File: config.mk
export PLATFORM = asap7
export DESIGN_NAME = load_store_controller
export DESIGN_NICKNAME = d
export VERILOG_FILES = /design/src/rtl/load_store_controller.sv
export SDC_FILE = /design/constraint.sdc
export NUM_CORES = 1
export LEC_CHECK = 0
export BUFFER_PORTS_ARGS = -buffer_cell BUFx4_ASAP7_75t_R
export CAP_MARGIN = 20
export CORE_UTILIZATION = 48
export CORNER = BC
export DETAILED_ROUTE_END_ITERATION = 8
export HOLD_SLACK_MARGIN = 6.0
export PLACE_DENSITY = 0.8
export SYNTH_ARGS = -nofsm -noshare
export SYNTH_HDL_FRONTEND = slang
export SYNTH_SLANG_ARGS = --single-unit
File: constraint.sdc
# times in ps, capacitances in fF
create_clock -name clk -period 250 [get_ports clk]
set_input_delay 12.5 -clock clk [delete_from_list [all_inputs] [get_ports clk]]
set_output_delay 12.5 -clock clk [all_outputs]
set_load 1 [all_outputs]
File: src/rtl/load_store_controller.sv
// Data-memory access sequencer: checks and issues one load or store at a time over a
// valid/ready request channel, stalls the pipeline meanwhile, and aligns/extends loads.

module load_store_controller #(
  parameter int DATA_WIDTH     = 32,
  parameter int TIMEOUT_CYCLES = 255
) (
  input  logic                  clk,
  input  logic                  rst,
  input  logic                  load,
  input  logic                  store,
  input  logic [2:0]            func_3,
  input  logic [DATA_WIDTH-1:0] address,
  input  logic [DATA_WIDTH-1:0] store_data,
  output logic                  mem_req_valid,
  input  logic                  mem_req_ready,
  output logic                  mem_req_write,
  output logic [DATA_WIDTH-1:0] mem_req_address,
  output logic [DATA_WIDTH-1:0] mem_req_wdata,
  output logic [3:0]            mem_req_wmask,
  input  logic                  mem_resp_valid,
  input  logic [DATA_WIDTH-1:0] mem_resp_rdata,
  output logic                  stall,
  output logic [DATA_WIDTH-1:0] load_data,
  output logic                  load_data_valid,
  output logic                  access_error
);

  localparam int TW = $clog2(TIMEOUT_CYCLES + 1);

  typedef enum logic [1:0] {
    IDLE     = 2'd0,
    REQUEST  = 2'd1,
    RESPONSE = 2'd2,
    DONE     = 2'd3
  } state_t;

  state_t        state;
  state_t        state_next;
  logic [TW-1:0] timer;
  logic [2:0]    func_q;
  logic [1:0]    offset_q;
  logic          deliver;

  logic          start;
  logic          legal;
  logic          aligned;
  logic          go;
  logic          timed_out;
  logic          capture;
  logic [3:0]    wmask_new;
  logic [31:0]   wdata_new;
  logic [31:0]   shifted;
  logic [31:0]   extended;

  // Decode the strobe in IDLE; a store always wins when both strobes are high.
  always_comb begin
    start     = load | store;
    legal     = store ? (func_3 <= 3'd2) : ((func_3 != 3'd3) && (func_3 <= 3'd5));
    aligned   = 1'b1;
    wmask_new = 4'b0000;
    wdata_new = 32'h0;
    if (func_3[1:0] == 2'd1) begin
      aligned = ~address[0];
    end else if (func_3[1:0] == 2'd2) begin
      aligned = (address[1:0] == 2'b00);
    end
    if (store) begin
      case (func_3[1:0])
        2'd0: begin
          wmask_new = 4'b0001 << address[1:0];
          wdata_new = {4{store_data[7:0]}};
        end
        2'd1: begin
          wmask_new = 4'b0011 << address[1:0];
          wdata_new = {2{store_data[15:0]}};
        end
        default: begin
          wmask_new = 4'b1111;
          wdata_new = store_data;
        end
      endcase
    end
  end

  assign go = start & legal & aligned;

  // Shift the addressed lane down to bit 0, then extend according to the captured size.
  always_comb begin
    shifted = mem_resp_rdata >> {offset_q, 3'b000};
    case (func_q)
      3'd0:    extended = {{24{shifted[7]}}, shifted[7:0]};
      3'd1:    extended = {{16{shifted[15]}}, shifted[15:0]};
      3'd4:    extended = {24'h0, shifted[7:0]};
      3'd5:    extended = {16'h0, shifted[15:0]};
      default: extended = shifted;
    endcase
  end

  always_ff @(posedge clk or posedge rst) begin
    if (rst) begin
      state <= IDLE;
    end else begin
      state <= state_next;
    end
  end

  // The timeout cycle drops valid, so a late ready can never complete an abandoned request.
  always_comb begin
    state_next      = state;
    mem_req_valid   = 1'b0;
    stall           = 1'b0;
    access_error    = 1'b0;
    load_data_valid = 1'b0;
    capture         = 1'b0;
    timed_out       = (timer == TW'(TIMEOUT_CYCLES));
    case (state)
      IDLE: begin
        if (go) begin
          stall      = 1'b1;
          state_next = REQUEST;
        end else if (start) begin
          access_error = 1'b1;
        end
      end
      REQUEST: begin
        stall = 1'b1;
        if (timed_out) begin
          access_error = 1'b1;
          state_next   = DONE;
        end else begin
          mem_req_valid = 1'b1;
          if (mem_req_ready) begin
            state_next = mem_req_write ? DONE : RESPONSE;
          end
        end
      end
      RESPONSE: begin
        stall = 1'b1;
        if (timed_out) begin
          access_error = 1'b1;
          state_next   = DONE;
        end else if (mem_resp_valid) begin
          capture    = 1'b1;
          state_next = DONE;
        end
      end
      DONE: begin
        load_data_valid = deliver;
        state_next      = IDLE;
      end
      default: state_next = IDLE;
    endcase
  end

  // Request fields are captured once in IDLE and held for the whole access.
  always_ff @(posedge clk or posedge rst) begin
    if (rst) begin
      timer           <= '0;
      func_q          <= 3'd0;
      offset_q        <= 2'd0;
      deliver         <= 1'b0;
      mem_req_write   <= 1'b0;
      mem_req_address <= '0;
      mem_req_wdata   <= '0;
      mem_req_wmask   <= 4'b0000;
      load_data       <= '0;
    end else begin
      timer   <= ((state_next == state) && ((state == REQUEST) || (state == RESPONSE))) ?
                 timer + 1'b1 : '0;
      deliver <= capture;
      if ((state == IDLE) && go) begin
        func_q          <= func_3;
        offset_q        <= address[1:0];
        mem_req_write   <= store;
        mem_req_address <= {address[31:2], 2'b00};
        mem_req_wdata   <= wdata_new;
        mem_req_wmask   <= wmask_new;
      end
      if (capture) begin
        load_data <= extended;
      end
    end
  end

endmodule
## Word-level counts from Yosys, hierarchy flattened

Index checks and enable logic that the tools add are counted.

- Register bits after elaboration: 115
- Input port bits: 105

- Reductions and logical operators: 9
- Shifts and indexed selects: 3
- Eq/ne operators: 11
- Mux-type cells: 28
- Bitwise gates (word level): 4
- Order comparisons: 2
- $add $sub $neg: 1

Operator list:

| operator | number |
|---|---|
| 32-bit one-hot mux with 4 select lines | 1 |
| 32-bit one-hot mux with 2 select lines | 1 |
| 32-bit two-way mux | 1 |
| 32-bit by 5-bit >> shifter with 32-bit output | 1 |
| 1-bit two-way mux | 14 |
| 2-bit two-way mux | 5 |
| 8-bit by 1-bit adder with 8-bit output, second input constant | 1 |
| 8-bit == test, second input constant | 1 |
| 8-bit two-way mux | 1 |
| 2-bit one-hot mux with 4 select lines | 1 |
| 4-bit one-hot mux with 2 select lines | 1 |
| 2-bit == test, second input constant | 3 |
| 3-bit == test, second input constant | 2 |
| 2-bit logical NOT | 3 |
| 2-bit by 1-bit == test with 1-bit output, second input constant | 2 |
| 4-bit two-way mux | 1 |
| 1-bit one-hot mux with 2 select lines | 2 |
| 1-bit by 2-bit left shift with 4-bit output, first input constant | 1 |
| 2-bit by 2-bit left shift with 4-bit output, first input constant | 1 |
| 3-bit by 1-bit == test with 1-bit output, second input constant | 1 |
| 3-bit by 2-bit <= comparator with 1-bit output, second input constant | 1 |
| 3-bit <= comparator, second input constant | 1 |
| 1-bit logical AND | 3 |
| 3-bit logical NOT | 1 |
| 7 further kinds | 8 |

## Logic depth before layout (Yosys ltp)

Gate-level depths: netlist of run 1.

- Depth after elaboration: 10
- Depth in mapped cells: 8
- Mapped depth without buffers: 6

## Least setup slack after synthesis of run 1

OpenSTA, ideal clock, no wires.

- Kind: reg2reg
- Start point: reg timer[0]
- End point: reg load_data[0]
- Setup time: 14.8 ps
- Arrival: 222.3 ps
- Path slack: 13.0 ps
- Clock period less this slack: 237.0 ps
- Cell stages (with the launch flop): 8
- Path buffers: 3
- Cell sequence: DFFASRHQNx1 -> OR5x1 -> OR4x1 -> BUFx6f -> NAND3x2 -> BUFx3 -> BUFx3 -> AO21x1

- Word-level cells in the longest chain between the ends: 3

Ends and longest elaborated chain:

| item | line | RTL |
|---|---|---|
| start, declared | 40 | `logic [TW-1:0] timer;` |
| start signal, assigned | 169 | `timer <= ((state_next == state) && ((state == REQUEST) \|\| (state == RESPONSE))) ?` |
| 8-bit == test | 116 | `timed_out = (timer == TW'(TIMEOUT_CYCLES));` |
| 1-bit two-way mux | 140 | `if (timed_out) begin` |
| 1-bit two-way mux | 117 | `case (state)` |
| end signal, assigned | 181 | `load_data <= extended;` |
| end, declared | 24 | `output logic [DATA_WIDTH-1:0] load_data,` |

Every way passes these cells.
A chain may end at the register's enable or synchronous reset.

## Worst setup path in the final report of run 1

- Start point: reg timer[3]
- End point: out mem_req_valid

- Word-level cells in the longest chain between the ends: 3

Ends and longest elaborated chain:

| item | line | RTL |
|---|---|---|
| 8-bit == test | 116 |  |
| 1-bit two-way mux | 128 | `if (timed_out) begin` |
| 1-bit two-way mux | 117 |  |
| end, declared | 15 | `output logic mem_req_valid,` |

Every way passes these cells.

==> results of run 1 <==
[worst max-delay path, stage by stage (launching register included)]
cell and delay [ps]:
DFFASRHQNx1 43, OR5x1 39, OR4x1 39, BUFx6f 20
AND2x4 14, BUFx4 18
[timing repair]
| action | CTS | global route |
|---|---|---|
| pin swaps | 3 | 4 |
| hold buffers | 225 | 11 |
| hold endpoints to repair | 195 | 11 |
| gates resized for setup | 1 | 5 |
| setup buffers | 3 | 10 |
| setup endpoints to repair | 3 | 2 |
[worst max path at each step]
stage | slack [ps] | depth (start not counted) | startpoint | end
after floorplan | 13 | 7 | timer[0]$_DFF_PP0_ | load_data[0]$_DFFE_PP0P_
after global placement | 20 | 6 | timer[2]$_DFF_PP0_ | load_data[24]$_DFFE_PP0P_
after detailed placement | 17 | 6 | timer[2]$_DFF_PP0_ | load_data[16]$_DFFE_PP0P_
after CTS | -0.08 | 6 | timer[0]$_DFF_PP0_ | access_error
after global routing | -2 | 6 | timer[3]$_DFF_PP0_ | access_error
final | 3 | 5 | timer[3]$_DFF_PP0_ | mem_req_valid
[flip-flops by register name, summed over array words and instances, names as in the netlist]
| name | count |
|---|---|
| mem_req_write | 1 |
| timer | 8 |
| func_q | 3 |
| mem_req_address | 30 |
| offset_q | 2 |
| load_data | 32 |
| mem_req_wmask | 4 |
| deliver | 1 |
| state | 2 |
| mem_req_wdata | 32 |
[per-layer routing]
metal,vias to the layer above,track usage (%)
M1,3278,-
M2,4798,26.9
M3,822,26.7
M4,154,5.06
M5,0,3.75
M6,0,0
M7,-,0
[cells in the mapped netlist (3+ instances only)]
cell type	instances	share of area, %
OA211x2	26	3.3
DFFASRHQNx1	115	47
AND2x2	47	4.5
OAI21x1	4	0.51
BUFx3	4	0.38
OR2x2	11	1.0
XOR2x2	3	0.52
AOI21x1	17	2.2
NOR2x1	3	0.28
AO22x1	9	1.3
OR3x1	4	0.38
NAND2x1	23	2.2
BUFx2	42	3.3
INVx1	131	6.2
AO21x1	122	12
AND3x1	40	3.8
OA21x2	53	5.9
AOI22x1	24	3.8
[per-stage QoR]
step	hold slack, ps	power, mW
after floorplan	17.4	2.61
after global placement	26.8	3.34
after detailed placement	27.4	3.36
after CTS	4.64	4.41
after global routing	6.03	4.58
final	8.25	4.46
[cells by family (layout without fill, tap and decap cells)]
| logic type | after synthesis | after routing | share of synthesized area [%] |
|---|---|---|---|
| AOI/OAI and AO/OA | 257 | 257 | 28.8 |
| xor gates and xnor gates | 3 | 3 | 0.522 |
| buffers and inverters | 180 | 638 | 10.3 |
| DFF | 115 | 115 | 47.3 |
| other | 2 | 117 | 0.0950 |
| and+or+nand+nor | 133 | 133 | 12.9 |
[report_power, final]
group | total [mW] | internal (mW) | switching (mW)
clock network | 0.853 | 0.550 | 0.303
registers | 1.33 | 1.15 | 0.178
logic | 2.28 | 1.32 | 0.961
total | 4.46 | 3.02 | 1.44
[area by class of cell]
type                    count  area (sq um)
repair buffers            475          41.6
multi-input cells         393          39.1
clock inverters             6         0.481
tie cells                 117          5.12
flip-flops and latches    115          43.6
clock buffers              25          4.88
inverters                 132          5.80
well taps                 102          2.97
fillers                   814          46.8
==> impl_results.md, run 1 <==
- Setup Slack @ Placement: 16.7 ps
- Main flop type after synthesis: DFFASRHQNx1
- Final Non-Filler Cells: 1365
- Area post-placement: 120 sq um
- Remaining Overflow, GRT: 0
- Sequential fraction of the synthesis area: 47.3%
- Largest net degree at the start of global routing: 40
- Synth Cell Area: 92.1 sq um
- Commonest cells after routing, fill and taps aside: BUFx2, BUFx4, INVx1, AO21x1
- Max cap viols: 0
- Row cnt: 51
- Min-delay src: address[20]
- Hold worst-path end: mem_req_address[20]$_DFFE_PP0P_
- CTS H-Tree Depth: 4
- I/O Pins: 210
- Inserted Clock Buffers: 17
- Antenna diodes: 0
- Worst-skew pair later-pin latency: 63 ps
- DR pass1 iterations: 4
- VDD IR-drop max: 9.39 mV
- Final HPWL DP: 1670 microns
- Initial DRC count: 213
- FMAX: 4.04 GHz
- Die H: 15.9 microns
- Leakage: 78.3 nW
- Reg2reg path depth: 8
- Fin util: 75.4%
- Top Metal Used: M5
- Starting Density: 48.4%
- Setup Skew: 5.85 ps
- Worst EP required: 238 ps
- Vias in the first global route: 8279
- Final-report hold violation count: 0
- Status: complete, no violations
- Post-route cell area: 144 sq um
- Fin crit share: 99.0%
- WL M4: 370 microns
- DIE AREA: 251 sq um
- P&R area growth vs syn: 55.8%
- Reg-to-Reg Start: timer[3]$_DFF_PP0_
- DRC errors left: 0
- Avg Vias per Cell: 6.63
- Worst Tran Pin Value: 79.4 ps
- Flops & latches, synth: 115
- Reg clk slew, reported paths: 11 ps
- Endpoint type of the worst setup path: primary output
- Cells after Synth: 690
- Fin nets: 1356
- GRT Util Overall: 12.7%
- CP arrival: 235 ps
- Critical R2R Capture: load_data[27]$_DFFE_PP0P_
- TritonCTS Sinks: 115
- Worst-path fanout max: 5
- Setup WS post-layout: 2.51 ps
- CTS tree: done
- Core Region: 190 sq um
- Final RePlAce weighted congestion: 0.601
- ANT nets after route: 0
- Routed wire length: 2740 microns
- Share of cells above drive strength 1: 51.5%
- FFs w/ async S/R, synth: 100%
- Max Transition Viols Final: 0
- Hold crit path type: in2reg
- Avg Inst Size Synth: 0.134 sq um
- CTS root buf: BUFx4
- Hold Crit Depth: 5
- Avg WL per Cell: 2.01 microns
- Power per cell area: 31100 nW/um^2
- Sum Neg Setup Slack: 0 ps
- Via count of the routed design: 9052
- Min Tclk post-route: 247 ps
- Rel. slew slack: 75.2%
- First-pass GRT wire length: 4070 microns
- Max clock buf depth: 2
- Cell variety after synth: 27
- Synth warn: 1
- Die X: 15.9 microns
- Crit path kind: reg2out
- Reg2Reg Setup Slack: 5 ps
- Routed wl M3: 1410 microns
- Setup violators final: 0
- M2 WL: 833 microns
- Type of origin of the critical path: register
- # port buffers: 207
- Commonest non-fill, non-tap cell in the layout: BUFx2
- Inst Count DP: 1085
No activity file was read; power rests on OpenSTA's default activity.
==> run 2: changes to the inputs <==
--- a/config.mk
+++ b/config.mk
@@ -5,13 +5,14 @@
 export SDC_FILE = /design/constraint.sdc
 export NUM_CORES = 1
 export LEC_CHECK = 0
+export ABC_AREA = 1
 export BUFFER_PORTS_ARGS = -buffer_cell BUFx4_ASAP7_75t_R
 export CAP_MARGIN = 20
-export CORE_UTILIZATION = 48
+export CORE_UTILIZATION = 49
 export CORNER = BC
 export DETAILED_ROUTE_END_ITERATION = 8
 export HOLD_SLACK_MARGIN = 6.0
-export PLACE_DENSITY = 0.8
+export PLACE_DENSITY = 0.81
 export SYNTH_ARGS = -nofsm -noshare
 export SYNTH_HDL_FRONTEND = slang
 export SYNTH_SLANG_ARGS = --single-unit
==> run 2 against run 1 <==
  * Final area up 2.6%
  * Synthesized cell count up 1.9%
  * Global-route usage up 0.074 points
  * Power down 1.5%
  * Setup slack better by 9.1 ps
  * Hold slack worse by 0.74 ps
  * Sequential power down 5%
  * Critical path type unchanged
  * Critical endpoint is now stall
  * Highest routed layer unchanged
==> impl_results.md, run 2 <==
- Min Tclk post-route: 238 ps (-9.14 ps)
- Crit path kind: reg2out
- GRT Util Overall: 12.8% (+0.074 points)
- Inst Count DP: 1100 (+1.4%)
- Vias in the first global route: 7971 (-3.7%)
- Reg clk slew, reported paths: 11 ps (about the same)
- Buf/Inv on CP: 2 (unchanged)
- Fin nets: 1402 (+3.4%)
- Setup Skew: 3.45 ps (-2.40 ps)
- CTS root buf: BUFx4
- Synth Cell Area: 94.4 sq um (+2.5%)
- Largest cells by area after synthesis: DFFASRHQNx1, AO21x1, INVx1
- Routed wire length: 2720 microns (-0.66%)
- Starting Density: 49.6% (+1.2 points)
- VDD IR-drop max: 9.57 mV (+1.9%)
- Final RePlAce weighted congestion: 0.601 (unchanged)
- Max clock buf depth: 2 (unchanged)
- Power per cell area: 29800 nW/um^2 (-4.0%)
- Multi-input logic area: 41.3 sq um (+5.5%)
- Synth warn: 1 (unchanged)
- Cells after Synth: 703 (+1.9%)
- Register Area: 43.6 sq um (unchanged)
- Status: complete, no violations
- Commonest cells after routing, fill and taps aside: BUFx2, BUFx4, INVx1, DFFASRHQNx1, TIEHIx1
- Setup violators final: 0 (unchanged)
- Top cell family by delay on the critical path: flip-flops
- Regs by FF count: load_data: 32 flops, mem_req_wdata: 32 flops, mem_req_address: 30 flops
- Remaining Overflow, GRT: 0 (unchanged)
- TritonCTS Sinks: 115 (unchanged)
- Post-synth top area share: 46.2% (-1.2 points)
- FMAX: 4.20 GHz (+3.8%)
- Initial DRC count: 226 (+6.1%)
- RSZ-0062 raised after global routing: false
- Row cnt: 51 (unchanged)
- Avg Inst Size Synth: 0.134 sq um (+0.64%)
- Fin Hold WS: 7.51 ps (-0.740 ps)
- Cell with the most instances after synthesis: INVx1
- # port buffers: 207 (unchanged)
- CP arrival: 226 ps (-9 ps)
- FFs w/ async S/R, synth: 100% (unchanged)
- Worst path slowest cell: DFFASRHQNx1
- Avg Vias per Cell: 6.31 (-4.9%)
- Inserted Clock Buffers: 17 (unchanged)
- Cell taking the most area after synthesis: DFFASRHQNx1
- Max cap viols: 0 (unchanged)
- Flops & latches, synth: 115 (unchanged)
- Die H: 15.9 microns (+0.19%)
- CTS tree: done
- Share of cells above drive strength 1: 49.8% (-1.8 points)
- Fill count: 803 (-1.4%)
- Endpoint type of the worst setup path: primary output
- Main flop type after synthesis: DFFASRHQNx1
- Leakage: 77.7 nW (-0.84%)
- Final-report hold violation count: 0 (unchanged)
- DRC errors left: 0 (unchanged)
- Sum Neg Setup Slack: 0 ps (unchanged)
- Die X: 15.9 microns (+0.19%)
- Avg WL per Cell: 1.93 microns (-4.0%)
- Sequential fraction of the synthesis area: 46.2% (-1.2 points)
- First-pass GRT wire length: 4040 microns (-0.88%)
- Worst-skew pair later-pin latency: 62 ps (about the same)
- I/O Pins: 210 (unchanged)
- Worst-path fanout max: 31 (+26)
- Critical Path, Cell by Cell: OA211x2, NAND2x2, BUFx4f, NAND2x1, BUFx4
- Hold crit path type: in2reg
- CTS H-Tree Depth: 4 (unchanged)
- Antenna diodes: 0 (unchanged)
- Type of origin of the critical path: register
- Rel. slew slack: 64.6% (-11 points)
- P&R area growth vs syn: 55.9% (about the same)
- DR pass1 iterations: 4 (unchanged)
- Most frequent cells after synthesis: INVx1, DFFASRHQNx1, AO21x1
- Max Transition Viols Final: 0 (unchanged)
- Cell variety after synth: 31 (+15%)
- Final Non-Filler Cells: 1412 (+3.4%)
- Via count of the routed design: 8905 (-1.6%)
- Fin crit share: 95.3% (-3.7 points)
- DIE AREA: 252 sq um (+0.38%)
- Worst EP required: 238 ps (about the same)
- Core Region: 190 sq um (unchanged)
- Worst Tran Pin Value: 113 ps (+33.9 ps)
- Commonest non-fill, non-tap cell in the layout: BUFx2
- Crit path largest cell delay: 51 ps (+8 ps)
- Largest net degree at the start of global routing: 71 (+78%)
- Final HPWL DP: 1650 microns (-1.3%)
- ANT nets after route: 0 (unchanged)
run 2: cell count changes in the layout (fill, tap and decap cells not counted), moves of 25 or more:
cell / change
AO21x1: -36
BUFx2: +42
NOR2x1: +25
OA21x2: -29
AOI21x1: +27
run 2: tightest hold or removal path, delay by kind of cell:
family / cells / cell delay [ps]
AOI/OAI and AO/OA: 3 / 28
and+or+nand+nor: 2 / 12
buffers and inverters: 2 / 28
run 2: cells by family (layout without fill, tap and decap cells):
| family | Yosys count | count (layout) | share of synthesized area [%] |
|---|---|---|---|
| AO/OA/AOI/OAI | 207 | 207 | 23.2 |
| XOR/XNOR | 6 | 6 | 1.02 |
| buffers and inverters | 174 | 666 | 10.0 |
| flip-flops | 115 | 115 | 46.2 |
| other | 2 | 117 | 0.0926 |
| AND/OR/NAND/NOR | 199 | 199 | 19.5 |
run 2: final cells by class:
class | count | area share (%)
Clock buffer | 20 | 2.72
Clock inverter | 12 | 0.911
Inverter | 132 | 4.00
Multi-Input combinational cell | 412 | 28.0
Sequential cell | 115 | 29.6
Tap cell | 102 | 2.02
Tie cell | 117 | 3.47
Timing Repair Buffer | 502 | 29.3
run 2: repair_timing:
action | CTS | global route
setup buffers | 1 | 1
pin swaps | 1 | 0
hold endpoints to repair | 228 | 30
hold buffers | 229 | 49
resized for setup | 1 | 0
setup endpoints to repair | 1 | 1
run 2: per-layer routing:
metal	up-vias	track usage, %	wire [microns]
M1	3314	-	-
M2	4648	25.7	827
M3	778	27.7	1410
M4	165	5.35	354
M5	0	3.77	129
M6	0	0	0
M7	-	0	0
run 2: path summary, 6_finish.rpt:
check	startpoint	cells after the start	to	slack [ps]
min in group asynchronous	rst	7	mem_req_address[24]$_DFFE_PP0P_	18
min reg2reg	load_data[7]$_DFFE_PP0P_	1	load_data[7]$_DFFE_PP0P_	41
max in group asynchronous	rst	7	mem_req_wdata[29]$_DFFE_PP0P_	179
max reg2reg	timer[0]$_DFF_PP0_	6	load_data[2]$_DFFE_PP0P_	18
min	mem_resp_rdata[21]	7	load_data[13]$_DFFE_PP0P_	8
max	state[0]$_DFF_PP0_	5	stall	12
run 2: through the flow:
step                      total power [mW]  utilization [%]  setup slack (ps)  area, sq um
after global placement                3.30             63.8              32.0          121
after global routing                  4.52             77.4              2.36          147
final                                 4.39             77.4              11.7          147
after floorplan                       2.62                -              24.7         99.5
after CTS                             4.30             75.5              6.32          144
after detailed placement              3.31             63.8              26.6          121
run 2: where the power goes:
| part | total, mW | internal, mW | switching (mW) |
|---|---|---|---|
| Combinational | 2.29 | 1.27 | 1.03 |
| Sequential | 1.27 | 1.10 | 0.171 |
| Clock | 0.824 | 0.481 | 0.343 |
| Total | 4.39 | 2.85 | 1.54 |
==> run 3: changes to the inputs <==
--- a/config.mk
+++ b/config.mk
@@ -12,7 +12,7 @@
 export CORNER = BC
 export DETAILED_ROUTE_END_ITERATION = 8
 export HOLD_SLACK_MARGIN = 6.0
-export PLACE_DENSITY = 0.81
+export PLACE_DENSITY = 0.76
 export SYNTH_ARGS = -nofsm -noshare
 export SYNTH_HDL_FRONTEND = slang
 export SYNTH_SLANG_ARGS = --single-unit
==> run 3 against run 2 <==
  * Power barely moved
  * Largest cell class unchanged
  * Critical path depth did not move
  * Register-to-register slack got worse by 2 ps
  * Wire length fell by 2.0%
  * Clock-buffer cell count rose by 7
  * Fmax fell by 0.47%
  * Via count fell by 2.1%
  * Highest routed layer unchanged
  * Sequential power barely moved
  * Global-route usage rose by 0.14 points
  * First-iteration DRC count fell by 18%
==> impl_results.md, run 3 (synthesized netlist as in run 2, its figures left out) <==
- Vias in the first global route: 8464 (+6.2%)
- Starting Density: 49.6% (unchanged)
- Setup WS post-layout: 10.5 ps (-1.14 ps)
- Critical R2R Capture: load_data[12]$_DFFE_PP0P_
- Endpoint type of the worst setup path: primary output
- Setup violators final: 0 (unchanged)
- Final RePlAce weighted congestion: 0.569 (-5.3%)
- Area post-placement: 122 sq um (+0.19%)
- Max clock buf depth: 2 (unchanged)
- Reg clk slew, reported paths: 11 ps (about the same)
- VDD IR-drop max: 9.88 mV (+3.3%)
- ANT nets after route: 0 (unchanged)
- Min Tclk post-route: 239 ps (+1.14 ps)
- CTS tree: done
- Fin util: 77.0% (-0.33 points)
- Status: complete, no violations
- Max cap viols: 0 (unchanged)
- Type of origin of the critical path: register
- Critical Path, Cell by Cell: OA211x2, NAND2x2, BUFx5, NAND2x1, BUFx4
- Final Non-Filler Cells: 1401 (-0.78%)
- Crit path largest cell delay: 50 ps (about the same)
- DIE AREA: 252 sq um (unchanged)
- Reg2reg path depth: 8 (+2)
- Avg WL per Cell: 1.91 microns (-1.2%)
- Max Transition Viols Final: 0 (unchanged)
- DR pass1 iterations: 4 (unchanged)
- Row cnt: 51 (unchanged)
- TritonCTS Sinks: 115 (unchanged)
- CP arrival: 227 ps (about the same)
- RSZ-0062 raised after global routing: false
- Worst EP required: 238 ps (about the same)
- Final-report hold violation count: 0 (unchanged)
- CTS H-Tree Depth: 4 (unchanged)
- Hold Crit Depth: 7 (unchanged)
- Avg Vias per Cell: 6.22 (-1.3%)
- Setup Skew: 3.25 ps (-0.201 ps)
- Share of cells above drive strength 1: 49.3% (-0.43 points)
- Leakage: 77.6 nW (about the same)
- DRC errors left: 0 (unchanged)
- Min-delay src: mem_resp_rdata[16]
- GRT Util Overall: 12.9% (+0.14 points)
- Regs by FF count: load_data: 32 flops, mem_req_wdata: 32 flops, mem_req_address: 30 flops
- Final HPWL DP: 1650 microns (-0.20%)
- P&R area growth vs syn: 55.3%
- Hold crit path type: in2reg
- Routed wire length: 2670 microns (-2.0%)
- Largest net degree at the start of global routing: 42 (-41%)
- I/O Pins: 210 (unchanged)
- Commonest non-fill, non-tap cell in the layout: BUFx2
- Commonest cells after routing, fill and taps aside: BUFx2, BUFx4, INVx1, DFFASRHQNx1, TIEHIx1
- Reg2Reg Setup Slack: 16 ps (-2 ps)
- FMAX: 4.18 GHz (-0.47%)
- Hold worst-path end: load_data[8]$_DFFE_PP0P_
- Worst-skew pair later-pin latency: 60 ps (about the same)
- Die X: 15.9 microns (unchanged)
- Antenna diodes: 0 (unchanged)
- Fin crit share: 95.8% (+0.45 points)
- Initial DRC count: 185 (-18%)
- Fin nets: 1391 (-0.78%)
- Core Region: 190 sq um (unchanged)
- Crit path kind: reg2out
- Remaining Overflow, GRT: 0 (unchanged)
- Via count of the routed design: 8721 (-2.1%)
- Rel. slew slack: 60.7% (-3.9 points)
- Worst-path fanout max: 31 (unchanged)
- Post-route cell area: 147 sq um (-0.43%)
- Reg-to-Reg Start: timer[0]$_DFF_PP0_
- Inserted Clock Buffers: 17 (unchanged)
- # port buffers: 207 (unchanged)
- Fill count: 877 (+9.2%)
- Die H: 15.9 microns (unchanged)
- Power per cell area: 29900 nW/um^2 (+0.33%)
- Worst path slowest cell: DFFASRHQNx1
- Worst Tran Pin Value: 126 ps (+12.5 ps)
- First-pass GRT wire length: 4140 microns (+2.5%)
- Inst Count DP: 1102 (+0.18%)
- Setup Slack @ Placement: 32.6 ps (+6.02 ps)
- CTS root buf: BUFx4
- Sum Neg Setup Slack: 0 ps (unchanged)
[run 3: cell types whose count changed in the layout (fill, tap and decap cells not counted), moves of 2 or more]
cell / delta
BUFx12: +3
BUFx2: -10
INVx5: -5
BUFx3: +2
[run 3: how the worst max path moves through the flow]
stage,cells past startpoint,end,slack [ps],start
after floorplan,1,deliver$_DFF_PP0_,25,rst
final,5,stall,11,state[0]$_DFF_PP0_
after global placement,6,load_data[1]$_DFFE_PP0P_,36,timer[0]$_DFF_PP0_
after CTS,5,stall,4,state[1]$_DFF_PP0_
after detailed placement,7,load_data[11]$_DFFE_PP0P_,33,timer[0]$_DFF_PP0_
after global routing,5,stall,3,state[0]$_DFF_PP0_
[run 3: what timing repair did]
action	CTS	global route
resized for setup	1	1
setup endpoints to repair	1	1
gates cloned	0	0
setup buffers	1	2
hold endpoints to repair	145	25
hold buffers	231	33
pin swaps	1	0
[run 3: worst max-delay path, delay by kind of cell (launching register included)]
family | cells | cell delay, ps
DFF | 1 | 50
buffers and inverters | 2 | 50
AOI/OAI and AO/OA | 1 | 37
and+or+nand+nor | 2 | 22
[run 3: layer usage]
layer	up-vias	global-route usage, %	wire (microns)
M7	-	0	0
M2	4537	26.6	798
M1	3292	-	-
M6	0	0	0
M4	164	4.31	326
M5	0	4.74	161
M3	728	27.7	1380
[run 3: power breakdown]
| part | switching (mW) | internal [mW] | total (mW) |
|---|---|---|---|
| clock network | 0.296 | 0.559 | 0.856 |
| logic | 1.02 | 1.24 | 2.26 |
| registers | 0.171 | 1.10 | 1.28 |
| total | 1.49 | 2.90 | 4.39 |
[run 3: final cells by class]
cell class	count	area (sq um)	area share (%)
clock buffers	27	5.00	3.41
well taps	102	2.97	2.03
inverters	132	5.89	4.02
multi-input cells	412	41.3	28.1
repair buffers	491	42.4	28.9
clock inverters	5	0.423	0.288
tie cells	117	5.12	3.49
flip-flops and latches	115	43.6	29.7
[run 3: through the flow]
step / total power [mW] / hold slack [ps]
after floorplan: 2.62 / 13.6
after global placement: 3.31 / 33.6
after detailed placement: 3.32 / 34.1
after CTS: 4.33 / -13.2
after global routing: 4.52 / 6.50
final: 4.39 / 8.10
